## config.mk

```make
export PLATFORM = ihp-sg13g2
export DESIGN_NAME = map_port_arbiter_flat
export DESIGN_NICKNAME = d
export VERILOG_FILES = /design/src/rtl/map_port_arbiter_if.sv /design/src/rtl/map_port_arbiter.sv /design/src/flat_wrapper.sv
export SDC_FILE = /design/constraint.sdc
export NUM_CORES = 1
export LEC_CHECK = 0
export BUFFER_PORTS_ARGS = -buffer_cell sg13g2_buf_2
export CAP_MARGIN = 30
export CORE_MARGIN = 20
export CORE_UTILIZATION = 35
export DETAILED_ROUTE_END_ITERATION = 8
export PLACE_DENSITY = 0.65
export SETUP_SLACK_MARGIN = 0.05
export SLEW_MARGIN = 10
export SYNTH_ARGS = -nofsm -noshare
export SYNTH_HDL_FRONTEND = slang
export SYNTH_SLANG_ARGS = --single-unit
```

## constraint.sdc

```tcl
create_clock -name clk -period 1.3 [get_ports clk]
set_input_delay 0.26 -clock clk [delete_from_list [all_inputs] [get_ports clk]]
set_output_delay 0.26 -clock clk [all_outputs]
set_load 0.03 [all_outputs]
```

## src/rtl/map_port_arbiter_if.sv

```systemverilog
// map_port_arbiter_if: video/aux request, map port and status signals of the map port arbiter
interface map_port_arbiter_if;
   logic        vid_req;
   logic [9:0]  vid_row;
   logic [9:0]  vid_col;
   logic [1:0]  vid_pixel;
   logic        vid_pixel_valid;
   logic        aux_req;
   logic [9:0]  aux_row;
   logic [9:0]  aux_col;
   logic        aux_ack;
   logic [1:0]  aux_pixel;
   logic [9:0]  map_row;
   logic [9:0]  map_col;
   logic [1:0]  map_pixel;
   logic [15:0] vid_drop_cnt;
   logic [15:0] aux_grant_cnt;
   modport slave (
      input  vid_req, vid_row, vid_col, aux_req, aux_row, aux_col, map_pixel,
      output vid_pixel, vid_pixel_valid, aux_ack, aux_pixel, map_row, map_col,
             vid_drop_cnt, aux_grant_cnt
   );
   modport master (
      output vid_req, vid_row, vid_col, aux_req, aux_row, aux_col, map_pixel,
      input  vid_pixel, vid_pixel_valid, aux_ack, aux_pixel, map_row, map_col,
             vid_drop_cnt, aux_grant_cnt
   );
endinterface

```

## src/rtl/map_port_arbiter.sv

```systemverilog
// map_port_arbiter: shares the map read port between video (priority) and an aux requester,
// with a starvation guard and a latency-matched tag pipe routing return data.
module map_port_arbiter #(
   parameter int MAP_LAT      = 1,
   parameter int STARVE_LIMIT = 64
) (
   input logic              clk,
   input logic              reset,
   map_port_arbiter_if.slave bus
);
   typedef enum logic [1:0] {IDLE, PENDING, INFLIGHT, DONE} state_t;
   localparam logic [1:0] T_NONE = 2'd0;
   localparam logic [1:0] T_VID  = 2'd1;
   localparam logic [1:0] T_AUX  = 2'd2;
   state_t                 state_q, state_d;
   logic [7:0]             wait_q, wait_d;
   logic [MAP_LAT:0][1:0]  tag_q, tag_d;
   logic [9:0]             map_row_q, map_row_d, map_col_q, map_col_d;
   logic [1:0]             vid_pixel_q, vid_pixel_d, aux_pixel_q, aux_pixel_d;
   logic                   vid_valid_q, vid_valid_d, aux_ack_q, aux_ack_d;
   logic [15:0]            drop_q, drop_d, grant_q, grant_d;
   logic                   issue_aux, issue_vid;
   logic [1:0]             ret;
   always_comb begin
      state_d   = state_q;
      wait_d    = wait_q;
      issue_aux = 1'b0;
      ret       = tag_q[MAP_LAT];
      unique case (state_q)
         IDLE:     if (bus.aux_req) begin
                      state_d = PENDING;
                      wait_d  = '0;
                   end
         PENDING:  if (!bus.aux_req) state_d = IDLE;
                   else if (!bus.vid_req || wait_q == 8'(STARVE_LIMIT - 1)) begin
                      issue_aux = 1'b1;
                      state_d   = INFLIGHT;
                      wait_d    = '0;
                   end else wait_d = wait_q + 8'd1;
         INFLIGHT: if (ret == T_AUX) state_d = DONE;
         DONE:     state_d = IDLE;
      endcase
      issue_vid   = bus.vid_req && !issue_aux;
      map_row_d   = issue_aux ? bus.aux_row : issue_vid ? bus.vid_row : map_row_q;
      map_col_d   = issue_aux ? bus.aux_col : issue_vid ? bus.vid_col : map_col_q;
      tag_d       = {tag_q[MAP_LAT-1:0], issue_aux ? T_AUX : issue_vid ? T_VID : T_NONE};
      vid_valid_d = ret == T_VID;
      vid_pixel_d = vid_valid_d ? bus.map_pixel : vid_pixel_q;
      aux_ack_d   = ret == T_AUX;
      aux_pixel_d = aux_ack_d ? bus.map_pixel : aux_pixel_q;
      grant_d     = grant_q + {15'd0, aux_ack_d};
      // a forced aux issue steals the video slot offered in the same cycle
      drop_d      = (issue_aux && bus.vid_req && drop_q != 16'hFFFF) ? drop_q + 16'd1 : drop_q;
   end
   always_ff @(posedge clk) begin
      if (reset) begin
         state_q     <= IDLE;
         wait_q      <= '0;
         tag_q       <= '0;
         map_row_q   <= '0;
         map_col_q   <= '0;
         vid_pixel_q <= '0;
         vid_valid_q <= 1'b0;
         aux_pixel_q <= '0;
         aux_ack_q   <= 1'b0;
         drop_q      <= '0;
         grant_q     <= '0;
      end else begin
         state_q     <= state_d;
         wait_q      <= wait_d;
         tag_q       <= tag_d;
         map_row_q   <= map_row_d;
         map_col_q   <= map_col_d;
         vid_pixel_q <= vid_pixel_d;
         vid_valid_q <= vid_valid_d;
         aux_pixel_q <= aux_pixel_d;
         aux_ack_q   <= aux_ack_d;
         drop_q      <= drop_d;
         grant_q     <= grant_d;
      end
   end
   assign bus.map_row         = map_row_q;
   assign bus.map_col         = map_col_q;
   assign bus.vid_pixel       = vid_pixel_q;
   assign bus.vid_pixel_valid = vid_valid_q;
   assign bus.aux_pixel       = aux_pixel_q;
   assign bus.aux_ack         = aux_ack_q;
   assign bus.vid_drop_cnt    = drop_q;
   assign bus.aux_grant_cnt   = grant_q;
endmodule

```

## src/flat_wrapper.sv

```systemverilog
// flat-port wrapper written by rule: the top's interface ports become plain ports
module map_port_arbiter_flat 
#(
   parameter int MAP_LAT      = 1,
   parameter int STARVE_LIMIT = 64
)
  (clk, reset, bus_vid_req, bus_vid_row, bus_vid_col, bus_aux_req, bus_aux_row, bus_aux_col, bus_map_pixel, bus_vid_pixel, bus_vid_pixel_valid, bus_aux_ack, bus_aux_pixel, bus_map_row, bus_map_col, bus_vid_drop_cnt, bus_aux_grant_cnt);
  map_port_arbiter_if bus_i ();
  input logic clk;
  input logic reset;
  input wire logic [$bits(bus_i.vid_req)-1:0] bus_vid_req;
  input wire logic [$bits(bus_i.vid_row)-1:0] bus_vid_row;
  input wire logic [$bits(bus_i.vid_col)-1:0] bus_vid_col;
  input wire logic [$bits(bus_i.aux_req)-1:0] bus_aux_req;
  input wire logic [$bits(bus_i.aux_row)-1:0] bus_aux_row;
  input wire logic [$bits(bus_i.aux_col)-1:0] bus_aux_col;
  input wire logic [$bits(bus_i.map_pixel)-1:0] bus_map_pixel;
  output wire logic [$bits(bus_i.vid_pixel)-1:0] bus_vid_pixel;
  output wire logic [$bits(bus_i.vid_pixel_valid)-1:0] bus_vid_pixel_valid;
  output wire logic [$bits(bus_i.aux_ack)-1:0] bus_aux_ack;
  output wire logic [$bits(bus_i.aux_pixel)-1:0] bus_aux_pixel;
  output wire logic [$bits(bus_i.map_row)-1:0] bus_map_row;
  output wire logic [$bits(bus_i.map_col)-1:0] bus_map_col;
  output wire logic [$bits(bus_i.vid_drop_cnt)-1:0] bus_vid_drop_cnt;
  output wire logic [$bits(bus_i.aux_grant_cnt)-1:0] bus_aux_grant_cnt;
  assign bus_i.vid_req = bus_vid_req;
  assign bus_i.vid_row = bus_vid_row;
  assign bus_i.vid_col = bus_vid_col;
  assign bus_i.aux_req = bus_aux_req;
  assign bus_i.aux_row = bus_aux_row;
  assign bus_i.aux_col = bus_aux_col;
  assign bus_i.map_pixel = bus_map_pixel;
  assign bus_vid_pixel = bus_i.vid_pixel;
  assign bus_vid_pixel_valid = bus_i.vid_pixel_valid;
  assign bus_aux_ack = bus_i.aux_ack;
  assign bus_aux_pixel = bus_i.aux_pixel;
  assign bus_map_row = bus_i.map_row;
  assign bus_map_col = bus_i.map_col;
  assign bus_vid_drop_cnt = bus_i.vid_drop_cnt;
  assign bus_aux_grant_cnt = bus_i.aux_grant_cnt;
  map_port_arbiter #(.MAP_LAT(MAP_LAT), .STARVE_LIMIT(STARVE_LIMIT)) u_core (.clk(clk), .reset(reset), .bus(bus_i));
endmodule
```

==> results of run 1 <==
## worst max-delay path by stage
stage                               start                     endpoint  slack [ps]
6_report                 u_core.wait_q[7]  u_core.bus.vid_drop_cnt[12]          60
3_3_place_gp             u_core.wait_q[2]        u_core.bus.map_row[5]          10
5_1_grt        u_core.bus.vid_drop_cnt[8]   u_core.bus.vid_drop_cnt[6]          -3
4_1_cts                  u_core.wait_q[1]  u_core.bus.vid_drop_cnt[12]          50
2_1_floorplan            u_core.wait_q[1]  u_core.bus.vid_drop_cnt[12]          20
3_5_place_dp             u_core.wait_q[2]        u_core.bus.map_row[2]         -70
## synthesized netlist by cell type
cell | instances | share of area
nor4_1 | 5 | 0.0083
and3_1 | 1 | 0.0019
nand3b_1 | 3 | 0.0058
a22oi_1 | 20 | 0.033
and4_1 | 4 | 0.0088
mux2_1 | 27 | 0.074
dfrbpq_1 | 72 | 0.54
buf_2 | 1 | 0.0014
nor3_1 | 5 | 0.0069
xor2_1 | 15 | 0.033
nand2_1 | 37 | 0.041
nand2b_1 | 4 | 0.0055
nor2_1 | 34 | 0.037
buf_1 | 18 | 0.020
o21ai_1 | 9 | 0.012
or4_1 | 1 | 0.0022
nor3_2 | 1 | 0.0025
nor4_2 | 1 | 0.0033
and2_1 | 10 | 0.014
or3_1 | 8 | 0.015
nor2b_1 | 10 | 0.014
tiehi | 1 | 0.0011
inv_1 | 7 | 0.0058
a221oi_1 | 1 | 0.0022
nand3_1 | 13 | 0.018
a21oi_1 | 37 | 0.051
buf_8 | 1 | 0.0036
nand4_1 | 11 | 0.018
buf_4 | 1 | 0.0022
or2_1 | 2 | 0.0028
xnor2_1 | 9 | 0.020
## flip-flops by register name (all words and copies together) (netlist names), 2 cells and up
signal,count
u_core.bus.aux_pixel,2
u_core.bus.map_col,10
u_core.ret,2
u_core.wait_q,8
u_core.bus.vid_pixel,2
u_core.bus.map_row,10
u_core.bus.vid_drop_cnt,16
u_core.tag_d,2
u_core.bus.aux_grant_cnt,16
u_core.state_q,2
## cell usage in the layout (no fill, tap or decap), drive strengths merged, types with 3 or more instances in the layout
cell,instances
mux2,27
and2,10
a21oi,37
and4,4
nor2,34
nor2b,10
or3,8
nand2,37
nand3b,3
a22oi,20
nor3,6
nand4,11
o21ai,9
inv,15
nand2b,4
xor2,15
xnor2,9
buf,194
nor4,6
dfrbpq,72
tiehi,72
nand3,13
## worst max-delay path, stage by stage (launching register included)
cell and delay [ps]:
dfrbpq_2 180, nand2b_1 100, or4_1 210, or3_1 200, buf_2 110, nor4_2 130
mux2_1 190
## cells by family after synthesis
family,count (synthesis),synth area share
xor gates and xnor gates,24,0.0529
muxes,27,0.0743
buffers and inverters,28,0.0328
DFF,72,0.535
other,1,0.00110
and+or+nand+nor,150,0.205
AOI/OAI and AO/OA,67,0.0985
## power breakdown
group | total [mW] | internal, mW | switching (mW)
clock | 1.67 | 1.01 | 0.661
combinational | 0.305 | 0.130 | 0.175
sequential | 3.07 | 3.05 | 0.0166
## metal layers
layer   vias to the layer above  share of wire  GRT usage
Metal1                     1772              -          -
Metal4                        0          0.016          0
Metal5                        -              0          0
Metal3                       50           0.39     0.0874
Metal2                     1409           0.59      0.171
## repair_timing
| action | in CTS | in global routing |
|---|---|---|
| setup endpoints to repair | 29 | 30 |
| cloned | 0 | 0 |
| setup buffers | 5 | 6 |
| resized for setup | 6 | 17 |
| pin swaps | 4 | 6 |
## area by class of cell
class / instances / area share
flip-flops and latches: 72 / 0.391
multi-input cells: 268 / 0.322
repair buffers: 170 / 0.171
tie cells: 72 / 0.0578
clock buffers: 24 / 0.0489
clock inverters: 8 / 0.00481
inverters: 7 / 0.00421
## stage by stage
stage	worst slack [ps]	TNS (ps)
detailed placement	-65.8	-522
finish	62.2	0
global placement	12.6	0
global route	-3.05	-3.44
floorplan	24.7	0
CTS	51.6	0
==> results.md, run 1 <==
* Die H at 177 µm
* Gr usage total at 0.0621
* Antenna Nets Post-Route at 0
* Worst min path class: input pin to flip-flop
* Worst-case reg-to-reg path depth at 6
* Metal3 routed WL at 5.64 mm
* Mapped Avg Cell Area at 17.9 µm²
* Input/output buffers at 103
* # Taps at 0
* P_leak at 606 nW
* RSZ-0062 raised after global routing: yes
* Final Critical Period at 1240 ps
* Placed cells at 578
* DP Area at 8350 µm²
* Initial antenna violation count at 0
* Critical Path End Type: flip-flop
* FF+latch count, synth at 72
* Max VDD drop at 7.96 mV
* Detailed-route DRC error count at 0
* R2r setup slk at 60 ps
* Final hold vios at 0
* R2R Path Start: u_core.wait_q[7]
* Metal4 WL at 236 µm
* Clk_skew at 7.46 ps
* Layout Utilization at 0.500
* Fmax at 0.808 GHz
* Gr ovfl total at 0
* Pre-Repair DR Iteration Count at 4
* Area growth syn-to-layout at 37.3%
* Reg area at 3540 µm²
* CP Launch Type: flip-flop
* Number of max-fanout violations in the final report at 1
* Final instance area at 9050 µm²
* Worst flop-to-flop path endpoint: u_core.bus.vid_drop_cnt[12]
* Std cell rows at 35
* CORE AREA at 18100 µm²
* Critical path class: flip-flop to flip-flop
* Hold_buf cts at 0
* Slew Limit Fails at 0
* Status: finished with violations
* DR iter-0 viols at 146
* I/O Pins at 104
* DP HPWL at 11.4 mm
* Non-filler instance count after layout at 621
* HP Start: bus_vid_col[7]
* Vias per inst at 5.20
* Post-synth cell types at 31
* Final estimated routing congestion in global placement at 0.496
* Final Routed Wirelength at 14.5 mm
* Hold Crit Depth at 3
* Number of max-cap violations at 0
* N_diodes at 0
* Clk slew on worst S/H paths at 40 ps
* Relative slew slack at 0.883
* Via count at 3231
* Worst Hold Endpoint: u_core.bus.map_col[7]
* CP arrival at 1450 ps
* Tcrit/Tclk final at 0.952
* Die area at 31400 µm²
* Share of cells above drive strength 1 at 0.246
* Vias in the first global route at 3304
* Root Buffer Master: buf_4
* Die W at 177 µm
* Area of the multi-input gates at 2920 µm²
* First-pass GRT wire length at 22.0 mm
* Metal2 wire length at 8.61 mm
* CP required at 1520 ps
* CTS max path bufs at 2
* Post-layout nets at 654
* Routed len/inst at 23.3 µm
* Post-Syn Area at 6590 µm²
* Worst-margin pin slew at 293 ps
* Yosys warning total at 1
* Number of CTS-inserted buffers at 17
* CTS sink cnt at 72
* Starting Density at 0.364
* Failing checks: fanout limit
* Peak fanout along the critical path at 3
* Largest net degree at the start of global routing at 17
* Tot Pwr at 5.04 mW
* CTS tree: built
* WHS at 98.8 ps
* H-tree Lvls at 4
* Final setup viols at 0
* Seq/Total Area, Yosys at 0.535
* PwrDens at 557 nW/µm²
* Worst-Skew Late Latency at 340 ps
* Post-Syn Instances at 369
* Layout filler cell count at 1088
Power figures use the tool's default switching activity.
==> run 2: changes to the inputs <==
--- a/config.mk
+++ b/config.mk
@@ -8,11 +8,11 @@
 export BUFFER_PORTS_ARGS = -buffer_cell sg13g2_buf_2
 export CAP_MARGIN = 30
 export CORE_MARGIN = 20
-export CORE_UTILIZATION = 35
+export CORE_UTILIZATION = 28
 export DETAILED_ROUTE_END_ITERATION = 8
-export PLACE_DENSITY = 0.65
+export PLACE_DENSITY = 0.55
 export SETUP_SLACK_MARGIN = 0.05
-export SLEW_MARGIN = 10
+export SLEW_MARGIN = 20
 export SYNTH_ARGS = -nofsm -noshare
 export SYNTH_HDL_FRONTEND = slang
 export SYNTH_SLANG_ARGS = --single-unit
==> run 2 against run 1 <==
  * The run still ends with fanout limit unresolved
  * Clock power grew 57%
  * Maximum frequency decreased by 1.1%
  * Non-clock buffer count increased by 8
  * First-iteration DRC count shrank 19%
  * Die area grew 19%
  * Critical path type unchanged
  * Largest cell class unchanged
  * Largest power group unchanged
==> results.md, run 2 (synthesized netlist as in run 1, its figures left out) <==
* Via count at 3261 (+0.93%)
* Fmax at 0.799 GHz (-1.1%)
* Area growth syn-to-layout at 42.1%
* CORE AREA at 22600 µm² (+25%)
* Gr ovfl total at 0 (unchanged)
* Commonest non-fill, non-tap cells in the layout: buf_2, tiehi, dfrbpq_1
* Largest net degree at the start of global routing at 17 (unchanged)
* Non-filler instance count after layout at 622 (+0.16%)
* DR iter-0 viols at 118 (-19%)
* Worst-margin pin slew at 271 ps (-22.3 ps)
* Number of CTS-inserted buffers at 17 (unchanged)
* Final Critical Period at 1250 ps (+13.6 ps)
* PwrDens at 643 nW/µm² (+15%)
* Vias per inst at 5.24 (+0.77%)
* Leading cell type in the layout, fill and taps excluded: buf_2
* Worst min path class: input pin to flip-flop
* # Taps at 0 (unchanged)
* Clk slew on worst S/H paths at 30 ps (about the same)
* Share of cells above drive strength 1 at 0.236 (-0.0100)
* CP Launch Type: flip-flop
* Routed len/inst at 23.8 µm (+2.1%)
* First-pass GRT wire length at 23.4 mm (+6.3%)
* DP HPWL at 11.6 mm (+2.4%)
* Number of max-cap violations at 0 (unchanged)
* Peak fanout along the critical path at 8 (+5)
* Worst-case reg-to-reg path depth at 5 (-1)
* Clk_skew at 3.21 ps (-4.25 ps)
* Tot Pwr at 6.02 mW (+19%)
* H-tree Lvls at 4 (unchanged)
* Tcrit/Tclk final at 0.963 (+0.0105)
* R2R Path Start: u_core.wait_q[7]
* Vias in the first global route at 3507 (+6.1%)
* Final instance area at 9360 µm² (+3.5%)
* Die W at 193 µm (+9.1%)
* Post-layout nets at 662 (+1.2%)
* Std cell rows at 39 (+11%)
* Final estimated routing congestion in global placement at 0.483 (-2.6%)
* Input/output buffers at 103 (unchanged)
* Initial antenna violation count at 0 (unchanged)
* RSZ-0062 raised after global routing: yes
* Placed cells at 593 (+2.6%)
* Critical Path End Type: flip-flop
* Die H at 193 µm (+9.1%)
* Root Buffer Master: buf_8
* I/O Pins at 104 (unchanged)
* CP arrival at 1430 ps (-20 ps)
* CTS max path bufs at 2 (unchanged)
* Die area at 37400 µm² (+19%)
* Slew Limit Fails at 0 (unchanged)
* N_diodes at 0 (unchanged)
* Antenna Nets Post-Route at 0 (unchanged)
* CTS tree: built
* CTS sink cnt at 72 (unchanged)
* Final Routed Wirelength at 14.8 mm (+2.3%)
* Number of max-fanout violations in the final report at 1 (unchanged)
* Worst flop-to-flop path endpoint: u_core.bus.vid_drop_cnt[11]
* P_leak at 874 nW (+44%)
* Gr usage total at 0.0560 (-0.00613)
* Crit path from: u_core.wait_q[7]
* Worst-Skew Late Latency at 300 ps (-40 ps)
* Starting Density at 0.292 (-0.0722)
* Detailed-route DRC error count at 0 (unchanged)
* Max VDD drop at 14.4 mV (+81%)
* Critical path class: flip-flop to flip-flop
* Final hold vios at 0 (unchanged)
* Final setup viols at 0 (unchanged)
* Layout Utilization at 0.415 (-0.0850)
* Failing checks: fanout limit
* CP required at 1480 ps (-40 ps)
* CP endpoint: u_core.bus.vid_drop_cnt[11]
* Relative slew slack at 0.892 (+0.00888)
* Status: finished with violations
* TNS Setup at 0 ps (unchanged)
* R2r setup slk at 50 ps (about the same)
* Pre-Repair DR Iteration Count at 4 (unchanged)
* DP Area at 8420 µm² (+0.91%)
## run 2: cell types whose count changed in the layout (fill, tap and decap cells not counted)
cell / delta
a21oi_1: +4
dfrbpq_2: -5
or3_1: -1
buf_8: -14
buf_1: -2
dfrbpq_1: +5
buf_16: +15
or3_2: +1
and4_2: -1
buf_4: -1
buf_2: +3
a21oi_2: -4
and4_1: +1
## run 2: timing repair
item | 4_1_cts | 5_1_grt
pin swaps | 2 | 3
hold buffers | 0 | 0
setup buffers | 1 | 3
endpoints found under the setup margin | 27 | 39
resized for setup | 7 | 12
## run 2: cell type report
class                           instances  area (µm²)
Fill cell                            1442       13200
Clock inverter                          8        43.5
Clock buffer                           17         749
Multi-Input combinational cell        268        2890
Inverter                                7        38.1
Sequential cell                        72        3530
Timing Repair Buffer                  178        1590
Tie cell                               72         523
## run 2: per-stage QoR
| step | hold slack (ps) | setup WS (ps) |
|---|---|---|
| global route | 124 | -19.6 |
| global placement | 249 | -36.7 |
| CTS | 118 | 50.3 |
| detailed placement | 253 | -36.7 |
| finish | 140 | 48.6 |
| floorplan | 246 | 24.7 |
## run 2: worst max-delay path: stages, from the launching register on
cell and delay (ps):
dfrbpq_1 180, nand2b_1 120, or4_1 220, or3_2 260, nor4_2 160, mux2_1 190
## run 2: where the power goes
group          internal [mW]  switching [mW]
logic                  0.135           0.175
clock network           1.86           0.776
registers               3.06          0.0164
## run 2: metal layers
layer | GRT usage | vias to the layer above | wire length (µm)
Metal5 | 0 | - | 0
Metal4 | 0 | 0 | 119
Metal3 | 0.0841 | 31 | 6130
Metal2 | 0.147 | 1441 | 8570
Metal1 | - | 1789 | -
## run 2: worst min-delay path by stage
stage | endpoint | slack [ps] | cells past startpoint | from
4_1_cts | u_core.bus.map_col[4] | 120 | 3 | bus_vid_col[4]
2_1_floorplan | u_core.ret[0] | 250 | 1 | u_core.tag_d[2]
3_5_place_dp | u_core.ret[1] | 250 | 1 | u_core.tag_d[3]
3_3_place_gp | u_core.ret[0] | 250 | 1 | u_core.tag_d[2]
6_report | u_core.bus.map_row[7] | 140 | 3 | bus_vid_row[7]
5_1_grt | u_core.bus.map_col[4] | 120 | 3 | bus_vid_col[4]
==> run 3: changes to the inputs <==
--- a/config.mk
+++ b/config.mk
@@ -7,10 +7,12 @@
 export LEC_CHECK = 0
 export BUFFER_PORTS_ARGS = -buffer_cell sg13g2_buf_2
 export CAP_MARGIN = 30
+export CELL_PAD_IN_SITES_DETAIL_PLACEMENT = 1
+export CELL_PAD_IN_SITES_GLOBAL_PLACEMENT = 1
 export CORE_MARGIN = 20
 export CORE_UTILIZATION = 28
 export DETAILED_ROUTE_END_ITERATION = 8
-export PLACE_DENSITY = 0.55
+export PLACE_DENSITY = 0.65
 export SETUP_SLACK_MARGIN = 0.05
 export SLEW_MARGIN = 20
 export SYNTH_ARGS = -nofsm -noshare
==> run 3 against run 2 <==
  * The run still ends with fanout limit unresolved
  * Setup slack better by 37 ps
  * Sequential cell count unchanged
  * Sequential power about the same
  * Clock power up 3%
  * Combinational power up 4%
  * Worst hold slack better by 3.1 ps
  * Largest power group unchanged
==> results.md, run 3 (synthesized netlist as in run 1, its figures left out) <==
* Worst path bufs/invs at 1 (+1)
* CTS tree: built
* Die H at 193 µm (unchanged)
* Detailed-route DRC error count at 0 (unchanged)
* Sw Pwr at 0.987 mW (+2.0%)
* Final Routed Wirelength at 15.9 mm (+7.4%)
* Clk_skew at 13.2 ps (+10.0 ps)
* Fmax at 0.823 GHz (+3.0%)
* Starting Density at 0.292 (unchanged)
* Internal power at 5.12 mW (+1.3%)
* Input/output buffers at 103 (unchanged)
* Root Buffer Master: buf_8
* N_diodes at 0 (unchanged)
* First-pass GRT wire length at 24.7 mm (+5.7%)
* CTS sink cnt at 72 (unchanged)
* Die area at 37400 µm² (unchanged)
* Final estimated routing congestion in global placement at 0.484 (+0.17%)
* Non-filler instance count after layout at 645 (+3.7%)
* Max stage delay on crit path at 210 ps (-50 ps)
* Proportion of power drawn by combinational gates at 0.053 (about the same)
* Largest net degree at the start of global routing at 17 (unchanged)
* Failing checks: fanout limit
* Gr ovfl total at 0 (unchanged)
* TNS Setup at 0 ps (unchanged)
* Leading cell type in the layout, fill and taps excluded: buf_2
* Final Critical Period at 1210 ps (-36.7 ps)
* RSZ-0062 raised after global routing: yes
* Critical Path End Type: flip-flop
* DP Area at 8510 µm² (+0.99%)
* Slew Limit Fails at 0 (unchanged)
* Layout Utilization at 0.426 (+0.0109)
* Status: finished with violations
* H-tree Lvls at 4 (unchanged)
* Die W at 193 µm (unchanged)
* Number of CTS-inserted buffers at 17 (unchanged)
* Clk slew on worst S/H paths at 30 ps (about the same)
* Via count at 3268 (+0.21%)
* Number of max-cap violations at 0 (unchanged)
* Routed len/inst at 24.7 µm (+3.6%)
* CTS max path bufs at 2 (unchanged)
* Final setup viols at 0 (unchanged)
* Relative slew slack at 0.849 (-0.0427)
* Net Sw Frac at 0.162 (+0.000965)
* Number of max-fanout violations in the final report at 1 (unchanged)
* Final hold vios at 0 (unchanged)
* CP required at 1470 ps (about the same)
* PwrDens at 635 nW/µm² (-1.2%)
* Vias per inst at 5.07 (-3.4%)
* CORE AREA at 22600 µm² (unchanged)
* Clock Power Share at 0.444 (+0.006)
* CP Launch Type: flip-flop
* Crit path max-delay cell type: or4_1
* Antenna Nets Post-Route at 0 (unchanged)
* Tcrit/Tclk final at 0.934 (-0.0282)
* Crit-path leading delay family: simple AND/OR/NAND/NOR gates
* Critical path class: flip-flop to flip-flop
* Post-layout nets at 678 (+2.4%)
* Initial antenna violation count at 0 (unchanged)
* Commonest non-fill, non-tap cells in the layout: buf_2, buf_1, tiehi
* Hold_buf cts at 0 (unchanged)
* CP arrival at 1390 ps (-40 ps)
* Crit-path cells: nand2b_1, or4_1, or3_1, buf_8, nor4_2, mux2_1
* DP HPWL at 12.8 mm (+10%)
* Std cell rows at 39 (unchanged)
* Vias in the first global route at 3655 (+4.2%)
* DR iter-0 viols at 144 (+22%)
* Worst-margin pin slew at 378 ps (+107 ps)
* # Taps at 0 (unchanged)
* Area growth syn-to-layout at 45.8%
* Register share of total power at 0.504 (-0.007)
* Pre-Repair DR Iteration Count at 6 (+2)
* Gr usage total at 0.0590 (+0.00304)
* I/O Pins at 104 (unchanged)
* P_leak at 805 nW (-7.9%)
* Placed cells at 596 (+0.51%)
* Peak fanout along the critical path at 8 (unchanged)
* Share of cells above drive strength 1 at 0.250 (+0.0133)
* Worst-Skew Late Latency at 300 ps (about the same)
* Final instance area at 9610 µm² (+2.6%)
* Max VDD drop at 9.96 mV (-31%)
* Worst min path class: input pin to flip-flop
[run 3: cell types whose count changed in the layout (fill, tap and decap cells not counted), moves of 2 or more]
cell	before	now
dfrbpq_1	70	64
dfrbpq_2	2	8
buf_2	110	112
buf_1	60	78
buf_8	5	7
[run 3: final timing paths]
path / from / end / slack, ps / cells past startpoint
setup / recovery: u_core.wait_q[7] / u_core.bus.vid_drop_cnt[12] / 90 / 6
hold / removal: bus_vid_col[5] / u_core.bus.map_col[5] / 140 / 3
setup reg to reg: u_core.wait_q[7] / u_core.bus.vid_drop_cnt[12] / 90 / 6
hold reg to reg: u_core.tag_d[3] / u_core.ret[1] / 250 / 1
[run 3: per-stage QoR]
stage	hold slack, ps	total power, mW	setup slack (ps)
6_report	143	6.10	85.3
5_1_grt	105	6.30	-1.42
4_1_cts	114	6.17	56.1
3_5_place_dp	252	3.41	-40.0
3_3_place_gp	253	3.41	21.1
2_1_floorplan	246	3.27	24.7
[run 3: final cells by class]
type	count	area, µm²
clock buffers	24	800
multi-input cells	268	2920
flip-flops and latches	72	3540
repair buffers	194	1750
tie cells	72	523
clock inverters	8	43.5
fillers	1601	13000
inverters	7	38.1
[run 3: tightest hold or removal path, cell delays in order]
cell     delay, ps
buf_2           60
nand2_1         30
a21oi_1         50
[run 3: what timing repair did]
action / 4_1_cts / 5_1_grt
gates resized for setup: 5 / 21
gates cloned: 0 / 0
setup endpoints to repair: 31 / 35
setup buffers: 5 / 12
pin swaps: 3 / 7
[run 3: layer usage]
layer	vias to the layer above	global-route usage	wire length (µm)
Metal5	-	0	0
Metal4	0	0	86
Metal3	16	0.0876	6460
Metal1	1824	-	-
Metal2	1428	0.156	9370
[run 3: power by group through the flow]
stage / combinational, mW / sequential (mW) / clock, mW
4_1_cts: 0.318 / 3.07 / 2.78
3_3_place_gp: 0.308 / 3.10 / 0
6_report: 0.321 / 3.07 / 2.71
5_1_grt: 0.356 / 3.08 / 2.87
2_1_floorplan: 0.140 / 3.13 / 0
3_5_place_dp: 0.314 / 3.10 / 0
